[src/rtl/pred_pkg.sv]
// Shared branch-prediction types: instruction classes, BTB update record, queue default.
package pred_pkg;

    localparam int unsigned QDEPTH_DEF = 4;

    // Branch class encodings carried on ins_type; zero marks a non-branch.
    localparam logic [2:0] INS_NONE   = 3'b000;
    localparam logic [2:0] INS_COND   = 3'b001;
    localparam logic [2:0] INS_JAL    = 3'b010;
    localparam logic [2:0] INS_JALR   = 3'b011;
    localparam logic [2:0] INS_CALL   = 3'b100;
    localparam logic [2:0] INS_RET    = 3'b101;

    // One pending BTB correction.
    typedef struct packed {
        logic [31:0] pc;
        logic [31:0] target;
        logic [2:0]  ins_type;
    } btb_update_t;

endpackage

[src/rtl/btb_update_queue_if.sv]
// Resolve-side inputs (two execute slots) and the BTB update port of the update queue.
interface btb_update_queue_if #(
    parameter int unsigned DROPW = 8
);
    logic              res_valid_0;
    logic              res_valid_1;
    logic [31:0]       res_pc_0;
    logic [31:0]       res_pc_1;
    logic [2:0]        res_ins_type_0;
    logic [2:0]        res_ins_type_1;
    logic              res_pred_taken_0;
    logic              res_pred_taken_1;
    logic [31:0]       res_pred_target_0;
    logic [31:0]       res_pred_target_1;
    logic              res_act_taken_0;
    logic              res_act_taken_1;
    logic [31:0]       res_act_target_0;
    logic [31:0]       res_act_target_1;

    logic              branch_mistaken;
    logic [31:0]       wrong_pc;
    logic [31:0]       right_target;
    logic [2:0]        ins_type_w;
    logic              queue_full;
    logic [DROPW-1:0]  drop_count;

    // Execute stage side: drives resolutions, observes the BTB port.
    modport master (
        output res_valid_0, res_valid_1, res_pc_0, res_pc_1,
               res_ins_type_0, res_ins_type_1, res_pred_taken_0, res_pred_taken_1,
               res_pred_target_0, res_pred_target_1, res_act_taken_0, res_act_taken_1,
               res_act_target_0, res_act_target_1,
        input  branch_mistaken, wrong_pc, right_target, ins_type_w, queue_full, drop_count
    );

    // Queue side.
    modport slave (
        input  res_valid_0, res_valid_1, res_pc_0, res_pc_1,
               res_ins_type_0, res_ins_type_1, res_pred_taken_0, res_pred_taken_1,
               res_pred_target_0, res_pred_target_1, res_act_taken_0, res_act_taken_1,
               res_act_target_0, res_act_target_1,
        output branch_mistaken, wrong_pc, right_target, ins_type_w, queue_full, drop_count
    );

endinterface

[src/rtl/branch_check.sv]
// Per-slot mispredict detection and BTB update entry formation.
module branch_check
    import pred_pkg::*;
(
    input  logic        valid_i,
    input  logic [31:0] pc_i,
    input  logic [2:0]  ins_type_i,
    input  logic        pred_taken_i,
    input  logic [31:0] pred_target_i,
    input  logic        act_taken_i,
    input  logic [31:0] act_target_i,
    output logic        mispredict_o,
    output btb_update_t entry_o
);

    // Target only matters when the branch was actually taken; fall-through wraps mod 2^32.
    always_comb begin
        mispredict_o = valid_i && (ins_type_i != INS_NONE) &&
                       ((pred_taken_i != act_taken_i) ||
                        (act_taken_i && (pred_target_i != act_target_i)));
        entry_o.pc       = pc_i;
        entry_o.target   = act_taken_i ? act_target_i : (pc_i + 32'd4);
        entry_o.ins_type = ins_type_i;
    end

endmodule

[src/rtl/btb_update_queue.sv]
// Queues BTB corrections from two resolve slots and drains one per cycle into the BTB.
module btb_update_queue
    import pred_pkg::*;
#(
    parameter int unsigned QDEPTH = QDEPTH_DEF,
    parameter int unsigned DROPW  = 8
) (
    input  logic               clk,
    input  logic               reset,
    btb_update_queue_if.slave  bus
);

    localparam int unsigned PW = $clog2(QDEPTH);
    localparam int unsigned CW = PW + 1;

    logic              mis0, mis1;
    btb_update_t       ent0, ent1;

    logic [PW-1:0]     rd_ptr_q, rd_ptr_d;
    logic [PW-1:0]     wr_ptr_q, wr_ptr_d;
    logic [CW-1:0]     count_q, count_d;
    logic [DROPW-1:0]  drop_q, drop_d;
    btb_update_t       mem_q [QDEPTH];

    logic              empty, full, pop;
    logic [PW-1:0]     tail_idx;
    logic              enq_v;
    btb_update_t       enq_e;
    logic              coalesce, push, drop;

    branch_check u_chk0 (
        .valid_i       (bus.res_valid_0),
        .pc_i          (bus.res_pc_0),
        .ins_type_i    (bus.res_ins_type_0),
        .pred_taken_i  (bus.res_pred_taken_0),
        .pred_target_i (bus.res_pred_target_0),
        .act_taken_i   (bus.res_act_taken_0),
        .act_target_i  (bus.res_act_target_0),
        .mispredict_o  (mis0),
        .entry_o       (ent0)
    );

    branch_check u_chk1 (
        .valid_i       (bus.res_valid_1),
        .pc_i          (bus.res_pc_1),
        .ins_type_i    (bus.res_ins_type_1),
        .pred_taken_i  (bus.res_pred_taken_1),
        .pred_target_i (bus.res_pred_target_1),
        .act_taken_i   (bus.res_act_taken_1),
        .act_target_i  (bus.res_act_target_1),
        .mispredict_o  (mis1),
        .entry_o       (ent1)
    );

    assign empty    = (count_q == '0);
    assign full     = (count_q == CW'(QDEPTH));
    // The BTB never back-pressures, so a non-empty head always retires.
    assign pop      = !empty;
    assign tail_idx = wr_ptr_q - PW'(1);

    // Slot 0 mispredicting flushes slot 1 as wrong-path, so slot 0 wins.
    always_comb begin
        enq_v = mis0 || mis1;
        enq_e = mis0 ? ent0 : ent1;
    end

    // Decide between coalesce, push and drop for the incoming entry.
    always_comb begin
        // A lone entry being popped this edge cannot be rewritten in place.
        coalesce = enq_v && !empty && (mem_q[tail_idx].pc == enq_e.pc) &&
                   !(pop && (count_q == CW'(1)));
        push     = enq_v && !coalesce && (!full || pop);
        drop     = enq_v && !coalesce && full && !pop;
    end

    // Next-state for pointers, occupancy and the saturating drop counter.
    always_comb begin
        rd_ptr_d = rd_ptr_q;
        wr_ptr_d = wr_ptr_q;
        count_d  = count_q;
        drop_d   = drop_q;
        if (pop) begin
            rd_ptr_d = rd_ptr_q + PW'(1);
        end
        if (push) begin
            wr_ptr_d = wr_ptr_q + PW'(1);
        end
        unique case ({push, pop})
            2'b10:   count_d = count_q + CW'(1);
            2'b01:   count_d = count_q - CW'(1);
            default: count_d = count_q;
        endcase
        if (drop && (drop_q != '1)) begin
            drop_d = drop_q + DROPW'(1);
        end
    end

    // Control state, cleared asynchronously so queued entries vanish at once.
    always_ff @(posedge clk or posedge reset) begin
        if (reset) begin
            rd_ptr_q <= '0;
            wr_ptr_q <= '0;
            count_q  <= '0;
            drop_q   <= '0;
        end else begin
            rd_ptr_q <= rd_ptr_d;
            wr_ptr_q <= wr_ptr_d;
            count_q  <= count_d;
            drop_q   <= drop_d;
        end
    end

    // Payload storage; contents are only meaningful below the occupancy count.
    always_ff @(posedge clk) begin
        if (push) begin
            mem_q[wr_ptr_q] <= enq_e;
        end else if (coalesce) begin
            mem_q[tail_idx] <= enq_e;
        end
    end

    // Head drives the BTB port directly; zeros whenever the queue is empty.
    always_comb begin
        bus.branch_mistaken = !empty;
        bus.wrong_pc        = '0;
        bus.right_target    = '0;
        bus.ins_type_w      = '0;
        if (!empty) begin
            bus.wrong_pc     = mem_q[rd_ptr_q].pc;
            bus.right_target = mem_q[rd_ptr_q].target;
            bus.ins_type_w   = mem_q[rd_ptr_q].ins_type;
        end
        bus.queue_full = full;
        bus.drop_count = drop_q;
    end

endmodule

[src/flat_wrapper.sv]
// flat-port wrapper written by rule: the top's interface ports become plain ports
module btb_update_queue_flat import pred_pkg::*;
#(
    parameter int unsigned QDEPTH = QDEPTH_DEF,
    parameter int unsigned DROPW  = 8
)
  (clk, reset, bus_res_valid_0, bus_res_valid_1, bus_res_pc_0, bus_res_pc_1, bus_res_ins_type_0, bus_res_ins_type_1, bus_res_pred_taken_0, bus_res_pred_taken_1, bus_res_pred_target_0, bus_res_pred_target_1, bus_res_act_taken_0, bus_res_act_taken_1, bus_res_act_target_0, bus_res_act_target_1, bus_branch_mistaken, bus_wrong_pc, bus_right_target, bus_ins_type_w, bus_queue_full, bus_drop_count);
  btb_update_queue_if #(.DROPW(DROPW)) bus_i ();
  input  logic clk;
  input  logic reset;
  input wire logic [$bits(bus_i.res_valid_0)-1:0] bus_res_valid_0;
  input wire logic [$bits(bus_i.res_valid_1)-1:0] bus_res_valid_1;
  input wire logic [$bits(bus_i.res_pc_0)-1:0] bus_res_pc_0;
  input wire logic [$bits(bus_i.res_pc_1)-1:0] bus_res_pc_1;
  input wire logic [$bits(bus_i.res_ins_type_0)-1:0] bus_res_ins_type_0;
  input wire logic [$bits(bus_i.res_ins_type_1)-1:0] bus_res_ins_type_1;
  input wire logic [$bits(bus_i.res_pred_taken_0)-1:0] bus_res_pred_taken_0;
  input wire logic [$bits(bus_i.res_pred_taken_1)-1:0] bus_res_pred_taken_1;
  input wire logic [$bits(bus_i.res_pred_target_0)-1:0] bus_res_pred_target_0;
  input wire logic [$bits(bus_i.res_pred_target_1)-1:0] bus_res_pred_target_1;
  input wire logic [$bits(bus_i.res_act_taken_0)-1:0] bus_res_act_taken_0;
  input wire logic [$bits(bus_i.res_act_taken_1)-1:0] bus_res_act_taken_1;
  input wire logic [$bits(bus_i.res_act_target_0)-1:0] bus_res_act_target_0;
  input wire logic [$bits(bus_i.res_act_target_1)-1:0] bus_res_act_target_1;
  output wire logic [$bits(bus_i.branch_mistaken)-1:0] bus_branch_mistaken;
  output wire logic [$bits(bus_i.wrong_pc)-1:0] bus_wrong_pc;
  output wire logic [$bits(bus_i.right_target)-1:0] bus_right_target;
  output wire logic [$bits(bus_i.ins_type_w)-1:0] bus_ins_type_w;
  output wire logic [$bits(bus_i.queue_full)-1:0] bus_queue_full;
  output wire logic [$bits(bus_i.drop_count)-1:0] bus_drop_count;
  assign bus_i.res_valid_0 = bus_res_valid_0;
  assign bus_i.res_valid_1 = bus_res_valid_1;
  assign bus_i.res_pc_0 = bus_res_pc_0;
  assign bus_i.res_pc_1 = bus_res_pc_1;
  assign bus_i.res_ins_type_0 = bus_res_ins_type_0;
  assign bus_i.res_ins_type_1 = bus_res_ins_type_1;
  assign bus_i.res_pred_taken_0 = bus_res_pred_taken_0;
  assign bus_i.res_pred_taken_1 = bus_res_pred_taken_1;
  assign bus_i.res_pred_target_0 = bus_res_pred_target_0;
  assign bus_i.res_pred_target_1 = bus_res_pred_target_1;
  assign bus_i.res_act_taken_0 = bus_res_act_taken_0;
  assign bus_i.res_act_taken_1 = bus_res_act_taken_1;
  assign bus_i.res_act_target_0 = bus_res_act_target_0;
  assign bus_i.res_act_target_1 = bus_res_act_target_1;
  assign bus_branch_mistaken = bus_i.branch_mistaken;
  assign bus_wrong_pc = bus_i.wrong_pc;
  assign bus_right_target = bus_i.right_target;
  assign bus_ins_type_w = bus_i.ins_type_w;
  assign bus_queue_full = bus_i.queue_full;
  assign bus_drop_count = bus_i.drop_count;
  btb_update_queue #(.QDEPTH(QDEPTH), .DROPW(DROPW)) u_core (.clk(clk), .reset(reset), .bus(bus_i));
endmodule
[config.mk]
export PLATFORM = asap7
export DESIGN_NAME = btb_update_queue_flat
export DESIGN_NICKNAME = d
export VERILOG_FILES = /design/src/rtl/pred_pkg.sv /design/src/rtl/btb_update_queue_if.sv /design/src/rtl/branch_check.sv /design/src/rtl/btb_update_queue.sv /design/src/flat_wrapper.sv
export SDC_FILE = /design/constraint.sdc
export NUM_CORES = 1
export LEC_CHECK = 0
export BUFFER_PORTS_ARGS = -buffer_cell BUFx2_ASAP7_75t_R
export CAP_MARGIN = 0
export CORE_AREA = 2.5 2.5 30.5 25.1
export CORNER = TC
export DETAILED_ROUTE_END_ITERATION = 10
export DIE_AREA = 0 0 33 27.6
export PLACE_DENSITY = 0.75
export SLEW_MARGIN = 20
export SYNTH_ARGS = -nofsm -noshare
export SYNTH_HDL_FRONTEND = slang
export SYNTH_SLANG_ARGS = --single-unit
export TNS_END_PERCENT = 5
[constraint.sdc]
# times in ps, capacitances in fF
create_clock -name clk -period 640 [get_ports clk]
set_input_delay 96 -clock clk [delete_from_list [all_inputs] [get_ports clk]]
set_output_delay 96 -clock clk [all_outputs]
set_load 3 [all_outputs]
[asap7_excerpts/config.mk]
# Some lines of asap7/config.mk
# The design's config.mk overrides what is set with ?=.
export DONT_USE_CELLS          = *x1p*_ASAP7* *xp*_ASAP7*
export DONT_USE_CELLS          += SDF* ICG*
export IO_PLACER_H             ?= M4
export IO_PLACER_V             ?= M5
export MIN_ROUTING_LAYER       ?= M2
export MIN_CLK_ROUTING_LAYER   ?= M4
export MAX_ROUTING_LAYER       ?= M7
[asap7_excerpts/tech.lef]
# Some lines of asap7/lef/asap7_tech_1x_201209.lef
LAYER M1
  TYPE ROUTING ;
  DIRECTION VERTICAL ;
  PITCH 0.036 ;
  WIDTH 0.018 ;
END M1
LAYER M2
  TYPE ROUTING ;
  DIRECTION HORIZONTAL ;
  WIDTH 0.018 ;
  PITCH 0.045 0.036 ;
END M2
LAYER M3
  TYPE ROUTING ;
  DIRECTION VERTICAL ;
  PITCH 0.036 ;
  WIDTH 0.018 ;
END M3
LAYER M4
  TYPE ROUTING ;
  DIRECTION HORIZONTAL ;
  PITCH 0.048 ;
  WIDTH 0.024 ;
END M4
LAYER M5
  TYPE ROUTING ;
  DIRECTION VERTICAL ;
  PITCH 0.048 ;
  WIDTH 0.024 ;
END M5
LAYER M6
  TYPE ROUTING ;
  DIRECTION HORIZONTAL ;
  PITCH 0.064 ;
  WIDTH 0.032 ;
END M6
LAYER M7
  TYPE ROUTING ;
  DIRECTION VERTICAL ;
  PITCH 0.064 ;
  WIDTH 0.032 ;
  TYPE ROUTING ;
  DIRECTION VERTICAL ;
END M7
# Some lines of asap7/lef/asap7sc7p5t_28_R_1x_220121a.lef
SITE asap7sc7p5t
  CLASS CORE ;
  SIZE 0.054 BY 0.270 ;
END asap7sc7p5t
[asap7_excerpts/setRC.tcl]
# Some lines of asap7/setRC.tcl
# kohm/um and fF/um, for estimates until the routed wires are extracted.
set_layer_rc -layer M2 -resistance 4.62311E-02 -capacitance 1.84542E-01
set_layer_rc -layer M3 -resistance 3.63251E-02 -capacitance 1.53955E-01
set_layer_rc -layer M4 -resistance 2.03083E-02 -capacitance 1.89434E-01
set_layer_rc -layer M5 -resistance 1.93005E-02 -capacitance 1.71593E-01
set_layer_rc -layer M6 -resistance 1.18619E-02 -capacitance 1.76146E-01
set_layer_rc -layer M7 -resistance 1.25311E-02 -capacitance 1.47030E-01
set_wire_rc -signal -resistance 3.23151E-02 -capacitance 1.73323E-01
set_wire_rc -clock -resistance 5.13971E-02 -capacitance 1.44549E-01
[asap7_excerpts/cells.lib]
/* An excerpt, not the whole library; the values are those that the flow read. It holds, for a
   selection of cell families, the type with the most instances after synthesis of run 1. Some cells
   of the worst setup path after synthesis of run 1 are included. Some of that path's arcs have
   their delay table, with only the index points near the path's slews and loads. Where several
   tables fit an arc's edges, the slowest sets its delay; tables that set no delay on this path are
   left out. Units and nominal conditions, the same in each file, are given once. Everything else is
   left out. */
/* asap7/lib/NLDM/asap7sc7p5t_AO_RVT_TT_nldm_211120.lib.gz */
library (asap7sc7p5t_AO_RVT_TT_nldm_211120) {
  delay_model : table_lookup;
  capacitive_load_unit (1,ff);
  leakage_power_unit : "1pW";
  time_unit : "1ps";
  voltage_unit : "1V";
  nom_temperature : 25;
  nom_voltage : 0.7;
  operating_conditions (PVT_0P7V_25C) {
    process : 1;
    temperature : 25;
    voltage : 0.7;
  }
  lu_table_template (delay_template_7x7_x1) {
    variable_1 : input_net_transition;
    variable_2 : total_output_net_capacitance;
  }
  cell (AOI21x1_ASAP7_75t_R) {
    area : 0.11664;
    pin (Y) {
      direction : output;
      function : "(!A1 * !B) + (!A2 * !B)";
      timing () {
        related_pin : "B";
        timing_sense : negative_unate;
        timing_type : combinational;
        when : "(A1 * !A2)";
        cell_rise (delay_template_7x7_x1) {
          index_1 ("10, 20, 40");
          index_2 ("0.36, 0.72");
          values ( \
            "10.3047, 11.7541", \
            "13.0771, 14.8806", \
            "16.8376, 19.17" \
          );
        }
      }
    }
    pin (A1) {
      direction : input;
      capacitance : 1.11252;
      rise_capacitance : 1.09883;
      fall_capacitance : 1.11252;
    }
    pin (A2) {
      direction : input;
      capacitance : 0.963289;
      rise_capacitance : 0.963289;
      fall_capacitance : 0.962465;
    }
    pin (B) {
      direction : input;
      capacitance : 1.13437;
      rise_capacitance : 1.13437;
      fall_capacitance : 1.1324;
    }
  }
}
/* asap7/lib/NLDM/asap7sc7p5t_INVBUF_RVT_TT_nldm_220122.lib.gz */
library (asap7sc7p5t_INVBUF_RVT_TT_nldm_211120) {
  lu_table_template (delay_template_7x7_x1) {
    variable_1 : input_net_transition;
    variable_2 : total_output_net_capacitance;
  }
  cell (BUFx4f_ASAP7_75t_R) {
    area : 0.11664;
    pin (Y) {
      direction : output;
      function : "A";
      timing () {
        related_pin : "A";
        timing_sense : positive_unate;
        timing_type : combinational;
        cell_fall (delay_template_7x7_x1) {
          index_1 ("10, 20");
          index_2 ("2.88, 5.76");
          values ( \
            "19.3682, 22.2991", \
            "22.941, 25.9408" \
          );
        }
      }
    }
    pin (A) {
      direction : input;
      capacitance : 1.00419;
      rise_capacitance : 1.00419;
      fall_capacitance : 1.00375;
    }
  }
  cell (BUFx6f_ASAP7_75t_R) {
    area : 0.1458;
    pin (Y) {
      direction : output;
      function : "A";
      timing () {
        related_pin : "A";
        timing_sense : positive_unate;
        timing_type : combinational;
        cell_fall (delay_template_7x7_x1) {
          index_1 ("5, 10, 20, 40, 80");
          index_2 ("2.88, 5.76, 11.52, 23.04");
          values ( \
            "15.8558, 18.1043, 21.8641, 28.5753", \
            "17.6858, 19.9362, 23.7036, 30.4251", \
            "21.2604, 23.4789, 27.2467, 33.9522", \
            "27.2737, 29.6023, 33.501, 40.2615", \
            "35.5785, 38.1133, 42.1747, 49.1103" \
          );
        }
      }
    }
    pin (A) {
      direction : input;
      capacitance : 1.20287;
      rise_capacitance : 1.20169;
      fall_capacitance : 1.20287;
    }
  }
  cell (INVx1_ASAP7_75t_R) {
    area : 0.04374;
    leakage_power () {
      value : 51.1588;
    }
    pin (Y) {
      direction : output;
      function : "!A";
    }
    pin (A) {
      direction : input;
      capacitance : 0.619928;
      rise_capacitance : 0.619928;
      fall_capacitance : 0.619647;
    }
  }
}
/* asap7/lib/NLDM/asap7sc7p5t_OA_RVT_TT_nldm_211120.lib.gz */
library (asap7sc7p5t_OA_RVT_TT_nldm_211120) {
  cell (OA211x2_ASAP7_75t_R) {
    area : 0.11664;
    leakage_power () {
      value : 158.446;
    }
    pin (Y) {
      direction : output;
      function : "(A1 * B * C) + (A2 * B * C)";
    }
    pin (A1) {
      direction : input;
      capacitance : 0.488092;
      rise_capacitance : 0.483123;
      fall_capacitance : 0.488092;
    }
    pin (A2) {
      direction : input;
      capacitance : 0.516908;
      rise_capacitance : 0.516651;
      fall_capacitance : 0.516908;
    }
    pin (B) {
      direction : input;
      capacitance : 0.393812;
      rise_capacitance : 0.393812;
      fall_capacitance : 0.387549;
    }
    pin (C) {
      direction : input;
      capacitance : 0.404454;
      rise_capacitance : 0.404454;
      fall_capacitance : 0.395856;
    }
  }
}
/* asap7/lib/NLDM/asap7sc7p5t_SEQ_RVT_TT_nldm_220123.lib */
library (asap7sc7p5t_SEQ_RVT_TT_nldm_220123) {
  cell (DFFHQNx1_ASAP7_75t_R) {
    area : 0.2916;
    leakage_power () {
      value : 229.737;
    }
    pin (QN) {
      direction : output;
      function : "IQN";
    }
    pin (CLK) {
      direction : input;
      capacitance : 0.474736;
      rise_capacitance : 0.474467;
      fall_capacitance : 0.474736;
    }
    pin (D) {
      direction : input;
      capacitance : 0.558822;
      rise_capacitance : 0.558822;
      fall_capacitance : 0.555706;
    }
    ff (IQN,IQNN) {
      clocked_on : "CLK";
      next_state : "!D";
    }
  }
}
/* asap7/lib/NLDM/asap7sc7p5t_SIMPLE_RVT_TT_nldm_211120.lib.gz */
library (asap7sc7p5t_SIMPLE_RVT_TT_nldm_211120) {
  lu_table_template (delay_template_7x7_x1) {
    variable_1 : input_net_transition;
    variable_2 : total_output_net_capacitance;
  }
  cell (AND3x1_ASAP7_75t_R) {
    area : 0.08748;
    pin (Y) {
      direction : output;
      function : "(A * B * C)";
      timing () {
        related_pin : "C";
        timing_sense : positive_unate;
        timing_type : combinational;
        cell_fall (delay_template_7x7_x1) {
          index_1 ("10, 20");
          index_2 ("0.72, 1.44");
          values ( \
            "17.0598, 19.7513", \
            "20.4921, 23.1757" \
          );
        }
      }
    }
    pin (A) {
      direction : input;
      capacitance : 0.589755;
      rise_capacitance : 0.589102;
      fall_capacitance : 0.589755;
    }
    pin (B) {
      direction : input;
      capacitance : 0.553015;
      rise_capacitance : 0.553015;
      fall_capacitance : 0.541101;
    }
    pin (C) {
      direction : input;
      capacitance : 0.55229;
      rise_capacitance : 0.55229;
      fall_capacitance : 0.539277;
    }
  }
  cell (NAND2x1_ASAP7_75t_R) {
    area : 0.08748;
    leakage_power () {
      value : 91.2355;
    }
    pin (Y) {
      direction : output;
      function : "(!A) + (!B)";
    }
    pin (A) {
      direction : input;
      capacitance : 0.990183;
      rise_capacitance : 0.990183;
      fall_capacitance : 0.953971;
    }
    pin (B) {
      direction : input;
      capacitance : 0.990331;
      rise_capacitance : 0.988843;
      fall_capacitance : 0.990331;
    }
  }
  cell (NAND2x2_ASAP7_75t_R) {
    area : 0.1458;
    pin (Y) {
      direction : output;
      function : "(!A) + (!B)";
      timing () {
        related_pin : "A";
        timing_sense : negative_unate;
        timing_type : combinational;
        cell_fall (delay_template_7x7_x1) {
          index_1 ("10, 20");
          index_2 ("1.44, 2.88, 5.76");
          values ( \
            "8.75903, 10.8969, 15.0795", \
            "10.524, 13.0343, 17.5274" \
          );
        }
      }
    }
    pin (A) {
      direction : input;
      capacitance : 1.92205;
      rise_capacitance : 1.92205;
      fall_capacitance : 1.84754;
    }
    pin (B) {
      direction : input;
      capacitance : 2.03952;
      rise_capacitance : 2.03814;
      fall_capacitance : 2.03952;
    }
  }
  cell (OR2x2_ASAP7_75t_R) {
    area : 0.08748;
    pin (Y) {
      direction : output;
      function : "(A) + (B)";
      timing () {
        related_pin : "B";
        timing_sense : positive_unate;
        timing_type : combinational;
        cell_fall (delay_template_7x7_x1) {
          index_1 ("10, 20, 40");
          index_2 ("1.44, 2.88");
          values ( \
            "24.0987, 27.5225", \
            "27.3217, 30.7461", \
            "33.2661, 36.7419" \
          );
        }
      }
    }
    pin (A) {
      direction : input;
      capacitance : 0.506717;
      rise_capacitance : 0.495458;
      fall_capacitance : 0.506717;
    }
    pin (B) {
      direction : input;
      capacitance : 0.520764;
      rise_capacitance : 0.520764;
      fall_capacitance : 0.519559;
    }
  }
  cell (OR4x1_ASAP7_75t_R) {
    area : 0.10206;
    pin (Y) {
      direction : output;
      function : "(A) + (B) + (C) + (D)";
      timing () {
        related_pin : "B";
        timing_sense : positive_unate;
        timing_type : combinational;
        cell_fall (delay_template_7x7_x1) {
          index_1 ("5, 10");
          index_2 ("1.44, 2.88");
          values ( \
            "38.4063, 45.0185", \
            "39.434, 46.0291" \
          );
        }
      }
    }
    pin (A) {
      direction : input;
      capacitance : 0.596175;
      rise_capacitance : 0.596175;
      fall_capacitance : 0.592498;
    }
    pin (B) {
      direction : input;
      capacitance : 0.551855;
      rise_capacitance : 0.541074;
      fall_capacitance : 0.551855;
    }
    pin (C) {
      direction : input;
      capacitance : 0.547777;
      rise_capacitance : 0.537029;
      fall_capacitance : 0.547777;
    }
    pin (D) {
      direction : input;
      capacitance : 0.567232;
      rise_capacitance : 0.554792;
      fall_capacitance : 0.567232;
    }
  }
}
After elaboration in Yosys (flattened, before gate mapping)
Memories as Yosys holds them, arrays and structs flattened. Cells that the tools add are included.

Memories kept: 1. Logic and storage cells: 66. Input bits: 206. Flip-flop bits (word level): 15. RAM bits: 268. Output and inout bits: 77.

Muxes and demuxes: 15. Reductions and logical operators: 28. Add/subtract/negate cells: 8. Eq/ne operators: 10.

Memories: u_core.mem_q (depth 4, bits a word 67, read ports 2, clocked after Yosys merged registers in 0, wr ports 1, RTL line btb_update_queue.sv:23) `btb_update_t mem_q [QDEPTH];`.

Operators with widths (count): 67-bit 2-to-1 mux (2); 32-bit 2-to-1 mux (4); 67-bit OR reduction (1); 32-bit by 3-bit adder with 32-bit output (second input constant) (2); 32-bit inequality test (2); 32-bit == test (1); 1-bit logical AND (15); 8-bit by 1-bit adder with 8-bit output (second input constant) (1); 8-bit inequality test (second input constant) (1); 1-bit 2-to-1 mux (6); 3-bit one-hot mux with 2 select lines (1); 3-bit nonzero test (2); 2-bit by 1-bit adder with 2-bit output (second input constant) (2); 1-bit zero test (4); 1-bit logical OR (4); 3-bit by 1-bit adder with 3-bit output (second input constant) (1); 3-bit by 1-bit == test with 1-bit output (second input constant) (1); 3-bit == test (second input constant) (1); 3-bit zero test (1); 3-bit 2-to-1 mux (1); 3-bit by 1-bit subtractor with 3-bit output (second input constant) (1); 2-bit by 1-bit == test with 1-bit output (second input constant) (1); 2-bit == test (second input constant) (1); 2-bit 2-to-1 mux (1); other kinds (3) (4).

Longest topological paths before layout
Gate-level depths: netlist of run 1.

Word-level depth: 15. Gate-level depth with buffers: 18. Mapped depth without buffers: 12.

Modules after synthesis
A second synthesis of run 1 with hierarchy kept.

Cells, all modules: 2448. Area, all modules: 297.228 um2.

Modules (own cells, without submodules): btb_update_queue (cells each 1958, seq. area each 80.802 um2, instances 1, area an instance 246.227 um2); branch_check (cells each 245, seq. area each 0.000 um2, instances 2, area an instance 25.500 um2).

Worst setup path after synthesis of run 1
OpenSTA, ideal clock, no wires.

Path kind: input -> register. Start: input port bus_res_act_taken_0. End: memory u_core.mem_q[3][39] in the netlist's numbering. Data arrival time: 577.6 ps. Path slack: 41.5 ps. Required time: 619.1 ps. Buffers on the path: 4. Library setup time: 20.9 ps. Cell stages on the path: 16. Cell sequence: BUFx4f NAND2x2 AO21x1 OR4x1 OR2x2 BUFx4f OR4x1 AO22x1 OR4x1 OR4x1 OR3x1 OR5x1 BUFx6f BUFx6f AND3x1 AOI21x1.

Word-level cells in the longest chain between the ends: 14. Elaborated cells between the ends (all ways): 22. Classes of those cells: eq/ne (2); mux (9); reduce/logical (11).

Ends and longest elaborated chain: from (decl) (RTL line flat_wrapper.sv:21) `input wire logic [$bits(bus_i.res_act_taken_0)-1:0] bus_res_act_taken_0;`; 1-bit inequality test / 1-bit logical AND (equally long branches) (RTL line branch_check.sv:19, branch_check.sv:20); 1-bit logical OR * (RTL line branch_check.sv:19) `((pred_taken_i != act_taken_i) ||`; 1-bit logical AND * (RTL line branch_check.sv:18) `mispredict_o = valid_i && (ins_type_i != INS_NONE) &&`; 67-bit 2-to-1 mux / 1-bit logical OR (equally long branches) (RTL line btb_update_queue.sv:64, btb_update_queue.sv:63); 32-bit == test / 1-bit logical AND (equally long branches) (RTL line btb_update_queue.sv:70) `coalesce = enq_v && !empty && (mem_q[tail_idx].pc == enq_e.pc) &&`; 1-bit logical AND (2 in series) (RTL line btb_update_queue.sv:70); 1-bit zero test (RTL line btb_update_queue.sv:72) `push = enq_v && !coalesce && (!full || pop);`; 1-bit logical AND (2 in series) (RTL line btb_update_queue.sv:72); 1-bit 2-to-1 mux (RTL line btb_update_queue.sv:115) `if (push) begin`; 1-bit 2-to-1 mux (not written as such) (RTL line btb_update_queue.sv:118) `mem_q[tail_idx] <= enq_e;`; 67-bit OR reduction (no source line); 2-bit 2-to-1 mux (no source line) / 1-bit 2-to-1 mux (equally long branches); to (decl) (RTL line btb_update_queue.sv:23).

Every way passes the cells marked *; elsewhere a longest branch is shown, timed or not.

Final worst setup path of run 1
Start: register u_core.wr_ptr_q[0]. End: memory u_core.mem_q[3][28] in the netlist's numbering.

Word-level cells in the longest chain between the ends: 12. Elaborated cells between the ends (all ways): 16. Classes of those cells: add/sub (1); eq/ne (1); mux (7); reduce/logical (6); memory (1).

Ends and longest elaborated chain: from (decl) (RTL line btb_update_queue.sv:20) `logic [PW-1:0] wr_ptr_q, wr_ptr_d;`; from (signal assigned) (RTL line btb_update_queue.sv:107) `wr_ptr_q <= wr_ptr_d;`; 2-bit by 1-bit subtractor with 2-bit output (RTL line btb_update_queue.sv:59) `assign tail_idx = wr_ptr_q - PW'(1);`; memory 4 x 67 bit; 32-bit == test (RTL line btb_update_queue.sv:70); 1-bit logical AND (2 in series) (RTL line btb_update_queue.sv:70); 1-bit zero test (RTL line btb_update_queue.sv:72); 1-bit logical AND (2 in series) (RTL line btb_update_queue.sv:72); 1-bit 2-to-1 mux (RTL line btb_update_queue.sv:115); 1-bit 2-to-1 mux (not written as such) (RTL line btb_update_queue.sv:118); 67-bit OR reduction (no source line); 2-bit 2-to-1 mux (no source line) / 1-bit 2-to-1 mux (equally long branches).

Several ways; a longest one is shown, not always the timed one.

Cells and area after synthesis of run 1, for the excerpt's cell types
Instances and area: DFFHQNx1 (count 268, total area 78.149 um2); NAND2x1 (count 268, total area 23.445 um2); INVx1 (count 259, total area 11.329 um2); OA211x2 (count 257, total area 29.976 um2); AND3x1 (count 152, total area 13.297 um2); AOI21x1 (count 105, total area 12.247 um2); OR4x1 (count 42, total area 4.287 um2); OR2x2 (count 25, total area 2.187 um2); BUFx6f (count 13, total area 1.895 um2); BUFx4f (count 9, total area 1.050 um2); NAND2x2 (count 5, total area 0.729 um2); types not in the excerpt (34) (count 1458, total area 162.961 um2); total (count 2861, total area 341.551 um2).

Slew, load and delay along the worst setup path after synthesis of run 1
OpenSTA, ideal clock, no wires.

Path kind: input -> register. Arrival at the input port: 96.0 ps.

Arcs: BUFx4f (arc A->Y, transitions rise->rise, slew at the input 0.0 ps, fanout 8, load capacitance 5.84 fF, arc delay 18.1 ps); NAND2x2 (arc A->Y, transitions rise->fall, slew at the input 16.8 ps, fanout 3, load capacitance 2.27 fF, arc delay 11.4 ps); AO21x1 (arc B->Y, transitions fall->fall, slew at the input 11.7 ps, fanout 1, load capacitance 0.55 fF, arc delay 21.8 ps); OR4x1 (arc B->Y, transitions fall->fall, slew at the input 8.9 ps, fanout 2, load capacitance 1.53 fF, arc delay 39.6 ps); OR2x2 (arc B->Y, transitions fall->fall, slew at the input 19.8 ps, fanout 2, load capacitance 1.59 fF, arc delay 27.6 ps); BUFx4f (arc A->Y, transitions fall->fall, slew at the input 11.8 ps, fanout 10, load capacitance 5.39 fF, arc delay 22.6 ps); OR4x1 (arc A->Y, transitions fall->fall, slew at the input 13.7 ps, fanout 7, load capacitance 4.17 fF, arc delay 49.0 ps); AO22x1 (arc A1->Y, transitions fall->fall, slew at the input 37.0 ps, fanout 1, load capacitance 0.57 fF, arc delay 32.8 ps); OR4x1 (arc D->Y, transitions fall->fall, slew at the input 10.7 ps, fanout 1, load capacitance 0.59 fF, arc delay 37.1 ps); OR4x1 (arc A->Y, transitions fall->fall, slew at the input 13.1 ps, fanout 2, load capacitance 1.79 fF, arc delay 38.9 ps); OR3x1 (arc C->Y, transitions fall->fall, slew at the input 21.5 ps, fanout 2, load capacitance 1.04 fF, arc delay 33.0 ps); OR5x1 (arc D->Y, transitions fall->fall, slew at the input 14.3 ps, fanout 5, load capacitance 4.85 fF, arc delay 66.6 ps); BUFx6f (arc A->Y, transitions fall->fall, slew at the input 44.2 ps, fanout 10, load capacitance 7.38 fF, arc delay 31.6 ps); BUFx6f (arc A->Y, transitions fall->fall, slew at the input 14.2 ps, fanout 10, load capacitance 5.39 fF, arc delay 21.2 ps); AND3x1 (arc C->Y, transitions fall->fall, slew at the input 10.9 ps, fanout 1, load capacitance 1.13 fF, arc delay 18.9 ps); AOI21x1 (arc B->Y, transitions fall->rise, slew at the input 11.4 ps, fanout 1, load capacitance 0.56 fF, arc delay 11.5 ps).

Data arrival time: 577.6 ps. Required time: 619.1 ps. Path slack: 41.5 ps.

==> results of run 1 <==
## cell usage after synthesis, types with 2 or more instances
library cell  count  area (um^2)
AND2x2          244         21.3
AND3x1          152         13.3
AND3x2            3        0.306
AND4x1           44         4.49
AND5x1           25         2.92
AND5x2            2        0.583
AO211x2           3        0.700
AO21x1           73         6.39
AO221x1          11         1.60
AO222x2           5        0.875
AO22x1           50         6.56
AO32x1           31         3.62
AOI211x1         24         4.20
AOI21x1         105         12.2
AOI22x1         204         29.7
BUFx12f          12         3.15
BUFx2           203         14.8
BUFx3            26         2.27
BUFx4f            9         1.05
BUFx6f           13         1.90
DFFASRHQNx1       7         2.65
DFFHQNx1        268         78.1
INVx1           259         11.3
NAND2x1         268         23.4
NAND2x2           5        0.729
NAND3x1           8         1.28
NOR2x1           78         6.82
NOR3x1           11         1.76
OA211x2         257         30.0
OA21x2          146         14.9
OA31x2            4        0.875
OAI21x1          17         1.98
OAI22x1          14         2.04
OR2x2            25         2.19
OR3x1            81         7.09
OR4x1            42         4.29
OR5x1            23         2.68
XNOR2x2          80         12.8
XOR2x2           23         3.69
## metrics by stage
stage                     utilization  worst slack [ps]
after CTS                       0.595              24.7
after global routing            0.595             -1.69
after global placement          0.584           -0.0991
final                           0.595             0.679
after floorplan                     -              41.5
after detailed placement        0.584             -2.38
## critical path, cell delays in order (launching register included)
cell and delay, ps:
DFFASRHQNx1 74, BUFx3 27, BUFx6f 27, NAND2x1 15
OA211x2 38, AOI21x1 45, XNOR2x2 49, AOI211x1 18
AOI21x1 13, OR3x1 35, OR4x1 46, OR3x1 41
OR5x1 66, BUFx6f 38, AND3x1 35, AOI21x1 13
## area by class of cell
cell class              count  area, um^2  area share
multi-input cells        2062         226       0.615
flip-flops and latches    275        80.8       0.220
repair buffers            414        35.8      0.0973
inverters                 259        11.3      0.0308
clock buffers              24        6.56      0.0178
well taps                 206        6.01      0.0163
tie cells                  15       0.656     0.00178
clock inverters             5       0.539     0.00147
## where the power goes
group          switching (mW)  internal (mW)
combinational            1.33           1.17
clock                   0.191          0.221
sequential              0.163          0.930
## cell families after synthesis
family	after synthesis	share of synthesized area
other	2	0.000256
buffers and inverters	522	0.101
flip-flops	275	0.237
AND/OR/NAND/NOR	1012	0.273
XOR/XNOR	103	0.0484
AO/OA/AOI/OAI	947	0.341
## repair_timing
| action | 4_1_cts | 5_1_grt |
|---|---|---|
| resized for setup | 0 | 2 |
| setup endpoints to repair | 0 | 89 |
| setup buffers | 0 | 1 |
## routing by layer
layer,up-vias,GRT usage,part of all wire
M7,-,0,0
M6,0,0.00214,0.0038
M5,43,0.0442,0.054
M4,457,0.0769,0.20
M3,3328,0.261,0.44
M2,15900,0.305,0.30
M1,10600,-,-
## sequential cells by signal, summed over array words and instances, names as in the netlist
signal           count
u_core.count_q       3
u_core.mem_q       268
u_core.rd_ptr_q      2
u_core.wr_ptr_q      2
## worst paths after layout
check	start	slack (ps)	cells after the start	end
max reg2reg	u_core.wr_ptr_q[0]$_DFFE_PP0P_	0.7	15	u_core.mem_q[3][28]$_DFFE_PP_
max in group asynchronous	reset	596	2	u_core.wr_ptr_q[1]$_DFFE_PP0P_
min in group clk	bus_res_ins_type_1[0]	58	3	u_core.mem_q[2][0]$_DFFE_PP_
max	u_core.wr_ptr_q[0]$_DFFE_PP0P_	0.7	15	u_core.mem_q[3][28]$_DFFE_PP_
min reg2reg	u_core.mem_q[1][27]$_DFFE_PP_	69	2	u_core.mem_q[1][27]$_DFFE_PP_
min	reset	19	2	u_core.count_q[2]$_DFFE_PP0P_
## placed cells by master, fill, tap and decap left out, types with 5 or more instances in the layout
cell         Yosys  layout
OAI21x1         17      17
AO21x1          73      70
AO222x2          5       5
DFFASRHQNx1      7       7
XOR2x2          23      23
AND5x1          25      25
BUFx6f          13      49
BUFx2          203     276
NOR2x1          78      77
AOI21x1        105     105
BUFx10           0       5
OR5x1           23      23
AOI22x1        204     204
DFFHQNx1       268     268
TIELOx1          1       8
XNOR2x2         80      80
BUFx3           26      86
INVx1          259     258
TIEHIx1          1       7
AND3x1         152     152
NOR3x1          11      11
OR4x1           42      42
AND4x1          44      44
OA211x2        257     257
AO32x1          31      31
OA21x2         146     146
AOI211x1        24      24
NAND3x1          8       8
OR2x2           25      25
AO221x1         11      11
OR3x1           81      81
NAND2x1        268     268
BUFx16f          0      14
AND2x2         244     244
OAI22x1         14      14
NAND2x2          5       5
AO22x1          50      50
==> flow_metrics.py, run 1 <==
metrics = {
    "run_status": {
        "status": "completed",
    },
    "yosys": {
        "ys.flop_type": "DFFHQNx1",
        "avgSynthCellArea_um2": 0.119,
        "yosysSeqAreaShare": 0.237,
        "synth_cell_types": 45,
        "synthArstFlopShare": 0.0255,
        "syn_inst": 2861,
        "ys_warn_count": 1,
        "synth_seq_cells": 275,
        "syn_area_um2": 342,
    },
    "clocking": {
        "htree_levels": 1,
        "cts.sinks": 275,
        "cts_tree": "built",
        "clk_latency_ps": 90,
        "clkSlewWorstSetupHoldPaths_ps": 18,
        "cts_buffers": 17,
        "root_buffer": "BUFx8",
        "hold_buffers": 0,
        "clock_path_buffers": 3,
    },
    "die": {
        "initial_core_util": 0.553,
        "core-area_um2": 618,
        "die_y_um": 27.6,
        "die_w_um": 33,
        "die_area_um2": 911,
        "num_io_pins": 283,
        "fp-row-count": 82,
    },
    "worst_setup_path": {
        "required_ps": 710,
        "endpoint_kind": "flip-flop",
        "path_max_fanout": 42,
        "arrival_ps": 709,
        "critPathKind": "reg -> reg",
        "startpoint_type": "flip-flop",
    },
    "grt": {
        "grt_pass1_wl_um": 16000,
        "grt_overflow": 0,
        "grt_pass1_vias": 26200,
        "grt_max_degree": 117,
        "track_usage": 0.140,
    },
    "layout": {
        "fillers": 3251,
        "diodes": 0,
        "drive_above_1_share": 0.409,
        "fin_nets": 3250,
        "finalInstanceArea_um2": 368,
        "area_delta_synth_final_pct": 7.74,
        "stdcell_count": 3260,
    },
    "sta": {
        "fin_hold_ws_ps": 18.5,
        "fin_crit_sh": 0.999,
        "grt_setup_unrepaired": "yes",
        "fin_worst_skew_ps": 11.7,
        "maxSlewViolCount": 0,
        "finalSetupViolCount": 0,
        "worst_pin_slew_ps": 267,
        "fin_crit_ps": 639,
        "max_freq_mhz": 1560,
        "hold_viol_final": 0,
        "setup_tns_ps": 0,
        "max_slew_margin": 0.165,
    },
    "routing": {
        "drt_wl_total_um": 11300,
        "drt_iter0_markers": 877,
        "drc": 0,
        "num_vias": 30300,
        "wl_m4_um": 2300,
        "antenna_left": 0,
        "drt-pass1-iter-count": 5,
        "drt-wirelength-per-cell_um": 3.46,
        "wl_m3_um": 4910,
        "wl_m2_um": 3410,
        "via_per_inst": 9.31,
    },
    "placement": {
        "place_hpwl_um": 8690,
        "dp.cells": 3230,
        "gp_congestion": 0.689,
        "io_buffer_count": 274,
        "placed_area_um2": 361,
    },
    "power": {
        "p_per_area_nw_per_um2": 10900,
        "p_leak_nw": 311,
        "ir_worst_vdd_uv": 4970,
        "power_mw": 4.01,
    },
    "worst_hold_path": {
        "hold_path_class": "in -> async",
    },
    "flow_run": {
        "cap_viol_max_count": 0,
    },
}
Power figures use the tool's default switching activity.
==> inputs of run 2 (changes only) <==
Settings changed: PLACE_DENSITY 0.75 to 0.77.
==> run 2 against run 1 <==
  * Final area rose by 1.1%
  * Sequential cell count did not move
  * Via count rose by 0.16%
  * Register-to-register slack barely moved
  * Die area did not move
  * Wire length rose by 0.14%
  * Critical path type unchanged
  * Largest cell class unchanged
  * Largest power group unchanged
  * Highest routed layer is now M7
==> flow_metrics.py, run 2 (synthesized netlist as in run 1, its figures left out) <==
metrics = {
    "run_status": {
        "status": "completed",
    },
    "placement": {
        "gp_congestion": 0.707,
        "dp.cells": 3250,
        "dp_slack_ps": -4.93,
        "place_hpwl_um": 8730,
        "placed_area_um2": 364,
        "io_buffer_count": 274,
    },
    "layout": {
        "stdcell_count": 3283,
        "post-route-util": 0.602,
        "largest_reg_flops": 268,
        "area_delta_synth_final_pct": 8.90,
        "drive_above_1_share": 0.417,
        "finalInstanceArea_um2": 372,
        "largest-register": "u_core.mem_q",
        "reg_top3": "u_core.mem_q: 268 flops, u_core.count_q: 3 flops",
        "layout_common_cells": "BUFx2 (278), DFFHQNx1 (268), NAND2x1 (258), OA211x2 (257), INVx1 (257)",
        "diodes": 0,
        "final_common_cell": "BUFx2",
        "fin_nets": 3276,
    },
    "grt": {
        "grt_pass1_wl_um": 15900,
        "track_usage": 0.139,
        "grt_max_degree": 100,
        "grt_overflow": 0,
        "grt_pass1_vias": 26200,
    },
    "sta": {
        "worst_pin_slew_ps": 251,
        "maxSlewViolCount": 0,
        "fin_worst_skew_ps": 11.3,
        "max_freq_mhz": 1560,
        "hold_viol_final": 0,
        "fin_hold_ws_ps": 24.7,
        "fin_crit_ps": 639,
        "setup_ws_ps": 0.819,
        "max_slew_margin": 0.216,
        "fin_crit_sh": 0.999,
        "finalSetupViolCount": 0,
        "grt_setup_unrepaired": "no",
    },
    "die": {
        "die_area_um2": 911,
        "die_w_um": 33,
        "die_y_um": 27.6,
        "num_io_pins": 283,
        "core-area_um2": 618,
        "initial_core_util": 0.553,
        "fp-row-count": 82,
    },
    "power": {
        "ir_worst_vdd_uv": 6470,
        "p_leak_nw": 318,
        "p_per_area_nw_per_um2": 10800,
    },
    "worst_setup_path": {
        "endpoint_kind": "flip-flop",
        "startpoint_type": "flip-flop",
        "critPathKind": "reg -> reg",
        "arrival_ps": 706,
        "path_max_fanout": 29,
        "required_ps": 707,
    },
    "routing": {
        "drt-pass1-iter-count": 5,
        "drt-wirelength-per-cell_um": 3.44,
        "drt_wl_total_um": 11300,
        "drc": 0,
        "drt_iter0_markers": 1023,
        "via_per_inst": 9.26,
        "antenna_left": 0,
        "num_vias": 30400,
    },
    "clocking": {
        "root_buffer": "BUFx8",
        "hold_buffers": 0,
        "clkSlewWorstSetupHoldPaths_ps": 17,
        "clk_latency_ps": 89,
        "cts_buffers": 16,
        "htree_levels": 1,
        "cts.sinks": 275,
        "cts_tree": "built",
        "clock_path_buffers": 3,
    },
    "worst_hold_path": {
        "hold_path_class": "in -> async",
    },
    "flow_run": {
        "cap_viol_max_count": 0,
    },
}
## run 2: cell count changes in the layout (fill, tap and decap cells not counted), moves of 2 or more
cell     delta
BUFx3      +14
BUFx2       +2
NAND2x1    -10
NAND2x2    +10
BUFx16f     +2
BUFx6f      +7
## run 2: per-stage QoR
step / TNS [ps] / total power [mW]
finish: 0 / 4.02
global route: 0 / 4.12
CTS: 0 / 3.95
detailed placement: -88.3 / 3.59
global placement: -23.6 / 3.55
floorplan: 0 / 3.18
## run 2: layer usage
metal / track usage / part of all wire / vias up / routed length (um)
M1: - / - / 10700 / -
M3: 0.259 / 0.44 / 3403 / 4920
M2: 0.301 / 0.29 / 15800 / 3320
M5: 0.0452 / 0.056 / 36 / 630
M7: 0.000183 / 0.00027 / - / 3
M4: 0.0791 / 0.21 / 493 / 2400
M6: 0.000267 / 0.0019 / 2 / 22
## run 2: area by class of cell
class                      instances  area, um^2
clock buffer                      23        5.63
clock inverter                     2       0.452
fill                            3162         246
inverter                         259        11.4
multi-input combinational       2062         227
sequential                       275        80.8
tap                              206        6.01
tie                               15       0.656
timing repair buffer             441        40.1
## run 2: critical path, stage by stage (launching register included)
cell and delay [ps]:
DFFASRHQNx1 79, INVx1 24, BUFx6f 33, OA211x2 55, OA211x2 42, OR4x1 47
AO31x2 28, OA21x2 17, OR4x1 36, OR4x1 41, OR3x1 39, OR4x1 48
AO21x2 45, BUFx24 38, AOI22x1 24
## run 2: repair_timing
action | CTS | global route
setup buffers | 0 | 6
resized for setup | 0 | 16
hold endpoints to repair | 0 | 0
endpoints found under the setup margin | 0 | 271
## run 2: path summary, 6_finish.rpt
check	from	cells past startpoint	end	slack, ps
max in group asynchronous	reset	2	u_core.rd_ptr_q[1]$_DFFE_PP0N_	591
worst min-delay path	reset	2	u_core.count_q[1]$_DFFE_PP0P_	25
worst max-delay path	u_core.wr_ptr_q[1]$_DFFE_PP0P_	14	u_core.mem_q[0][24]$_DFFE_PP_	0.8
worst max register to register	u_core.wr_ptr_q[1]$_DFFE_PP0P_	14	u_core.mem_q[0][24]$_DFFE_PP_	0.8
min in group clk	bus_res_ins_type_1[2]	3	u_core.mem_q[1][2]$_DFFE_PP_	65
worst min register to register	u_core.count_q[2]$_DFFE_PP0P_	1	u_core.count_q[2]$_DFFE_PP0P_	69
## run 2: power by group
group | switching [mW] | internal, mW | leakage [nW]
combinational | 1.35 | 1.21 | 247
clock | 0.182 | 0.184 | 8.90
sequential | 0.168 | 0.930 | 61.4
==> inputs of run 3 (changes only) <==
Settings changed: PLACE_DENSITY 0.77 to 0.8.
Clock period 640 ps to 514 ps, I/O delays scaled along.
==> run 3 against run 2 <==
  * The flow now finishes with violations (setup timing)
  * Die area unchanged
  * Setup slack worse by 93 ps
  * Critical path depth up 3
  * Final cell count up 11%
  * Wire length up 6.0%
  * Critical endpoint is now u_core.mem_q[2][10]$_DFFE_PP_
  * Sequential power up 24%
  * First-iteration DRC count down 3.8%
  * Register-to-register slack worse by 93 ps
  * Core utilization up 5.9 points
  * Total power up 36%
  * Clock power up 39%
==> flow_metrics.py, run 3 (synthesized netlist as in run 1, its figures left out) <==
metrics = {
    "power": {
        "power_frac_clock": 0.094,
        "power_mw": 5.46,
        "p_int_mw": 3.21,
        "p_per_area_nw_per_um2": 13400,
        "p_comb_frac": 0.658,
        "p_seq_frac": 0.248,
        "switching_share": 0.411,
        "ir_worst_vdd_uv": 6170,
        "net-switching-power_mw": 2.24,
        "p_leak_nw": 377,
    },
    "routing": {
        "drc": 0,
        "drt_iter0_markers": 984,
        "drt-pass1-iter-count": 6,
        "drt_wl_total_um": 12000,
        "via_per_inst": 8.93,
        "antenna_left": 0,
        "drt-wirelength-per-cell_um": 3.29,
        "num_vias": 32500,
    },
    "layout": {
        "reg_top3": "u_core.mem_q: 268 flops, u_core.count_q: 3 flops",
        "area_delta_synth_final_pct": 19.5,
        "fin_nets": 3624,
        "multi_input_area_um2": 227,
        "layout_common_cells": "BUFx3 (378), BUFx2 (280), DFFHQNx1 (268), NAND2x1 (265), OA211x2 (257)",
        "largest_reg_flops": 268,
        "fillers": 2871,
        "finalInstanceArea_um2": 408,
        "seqCellArea_um2": 80.8,
        "largest-register": "u_core.mem_q",
        "stdcell_count": 3635,
        "final_common_cell": "BUFx3",
        "diodes": 0,
        "post-route-util": 0.660,
        "drive_above_1_share": 0.479,
    },
    "clocking": {
        "cts_tree": "built",
        "clk_latency_ps": 91,
        "htree_levels": 1,
        "root_buffer": "BUFx8",
        "cts.sinks": 275,
        "clkSlewWorstSetupHoldPaths_ps": 19,
        "clock_path_buffers": 3,
        "cts_buffers": 17,
    },
    "worst_setup_path": {
        "path_max_fanout": 13,
        "critPathKind": "reg -> reg",
        "arrival_ps": 676,
        "path_cells": "BUFx6f > BUFx6f > BUFx4f > NAND2x1 > OA211x2 > OR4x1 > INVx1 > OA31x2 > OR4x1 > OR5x1 > NOR3x1 > NAND2x1 > OR4x1 > AO21x2 > BUFx6f > BUFx12f > AOI22x1",
        "startpoint_type": "flip-flop",
        "endpoint_kind": "flip-flop",
        "slowest_delay_ps": 62,
        "regToRegSetupSlack_ps": -92,
        "slowest_stage": "DFFASRHQNx1",
        "required_ps": 584,
        "r2r-start": "u_core.wr_ptr_q[0]$_DFFE_PP0P_",
        "r2r_end": "u_core.mem_q[2][10]$_DFFE_PP_",
        "reg2regPathDepth": 17,
    },
    "die": {
        "die_area_um2": 911,
        "die_y_um": 27.6,
        "die_w_um": 33,
        "core-area_um2": 618,
        "fp-row-count": 82,
        "num_io_pins": 283,
        "initial_core_util": 0.553,
    },
    "sta": {
        "max_slew_margin": 0.272,
        "setup_ws_ps": -92.3,
        "worst_pin_slew_ps": 233,
        "fin_worst_skew_ps": 10.1,
        "maxSlewViolCount": 0,
        "grt_setup_unrepaired": "yes",
        "finalSetupViolCount": 273,
        "fin_crit_ps": 606,
        "max_freq_mhz": 1650,
        "fin_crit_sh": 1.18,
        "hold_viol_final": 0,
    },
    "flow_run": {
        "cap_viol_max_count": 0,
    },
    "grt": {
        "track_usage": 0.146,
        "grt_pass1_wl_um": 16700,
        "grt_pass1_vias": 28200,
        "grt_overflow": 0,
        "grt_max_degree": 69,
    },
    "run_status": {
        "failed_checks": "setup timing",
        "status": "complete, but fails checks",
    },
    "placement": {
        "io_buffer_count": 274,
        "placed_area_um2": 393,
        "place_hpwl_um": 9260,
        "dp.cells": 3572,
        "gp_congestion": 0.729,
    },
    "worst_hold_path": {
        "hold_path_class": "in -> async",
    },
}
-- run 3: changes by cell type in the layout (fill, tap and decap cells not counted), moves of 3 or more --
cell and delta:
BUFx3 +278, BUFx6f +45, BUFx12f +21, NAND2x1 +7, NAND2x2 -7, AO22x1 -6, AO22x2 +6, AND3x1 -3
AO21x2 +3, INVx3 +3
-- run 3: critical path, delay by kind of cell (launching register included) --
family | cells | cell delay [ps]
buffers and inverters | 6 | 156
DFF | 1 | 62
and+or+nand+nor | 7 | 232
AOI/OAI and AO/OA | 4 | 120
-- run 3: power groups by stage --
stage | Clock (mW) | Sequential [mW] | Combinational, mW
floorplan | 0 | 1.35 | 2.61
global placement | 0 | 1.37 | 3.32
detailed placement | 0 | 1.37 | 3.37
CTS | 0.504 | 1.35 | 3.43
global route | 0.521 | 1.37 | 3.69
finish | 0.510 | 1.36 | 3.59
-- run 3: layout make-up --
cell class,count,area share
Multi-Input combinational cell,2066,0.557
Tie cell,15,0.00161
Clock inverter,6,0.00214
Timing Repair Buffer,784,0.183
Inverter,259,0.0279
Clock buffer,24,0.0155
Tap cell,206,0.0147
Sequential cell,275,0.198
-- run 3: worst max path at each step --
stage | slack [ps] | cells after the start | startpoint | to
finish | -92 | 17 | u_core.wr_ptr_q[0]$_DFFE_PP0P_ | u_core.mem_q[2][10]$_DFFE_PP_
global route | -94 | 17 | u_core.wr_ptr_q[0]$_DFFE_PP0P_ | u_core.mem_q[2][13]$_DFFE_PP_
CTS | -71 | 16 | u_core.wr_ptr_q[0]$_DFFE_PP0P_ | u_core.mem_q[1][29]$_DFFE_PP_
detailed placement | -101 | 15 | bus_res_act_target_0[1] | u_core.mem_q[0][32]$_DFFE_PP_
global placement | -98 | 15 | bus_res_act_target_0[1] | u_core.mem_q[0][32]$_DFFE_PP_
floorplan | -53 | 17 | bus_res_act_taken_0 | u_core.mem_q[0][59]$_DFFE_PP_
-- run 3: stage by stage --
step | setup TNS (ps) | setup slack (ps) | hold WS (ps)
after floorplan | -12589 | -53.3 | 64.6
after global placement | -24357 | -98.1 | 67.4
after detailed placement | -24926 | -101 | 68.0
after CTS | -17108 | -71.5 | 0.181
after global routing | -22932 | -93.6 | 14.4
final | -22320 | -92.3 | 15.1
-- run 3: routing by layer --
metal / up-vias / wire (um) / global-route usage
M4: 531 / 2740 / 0.0942
M2: 16800 / 3230 / 0.301
M1: 11400 / - / -
M6: 0 / 34 / 0.000935
M3: 3681 / 5290 / 0.276
M7: - / 0 / 0
M5: 42 / 677 / 0.0471
-- run 3: timing repair --
item                                    CTS  global route
pin swaps                                10            63
endpoints found under the hold margin     0             7
resized for setup                        20            68
cloned                                    5             7
setup buffers                             5            15
endpoints found under the setup margin  273           273
hold buffers                              0             1
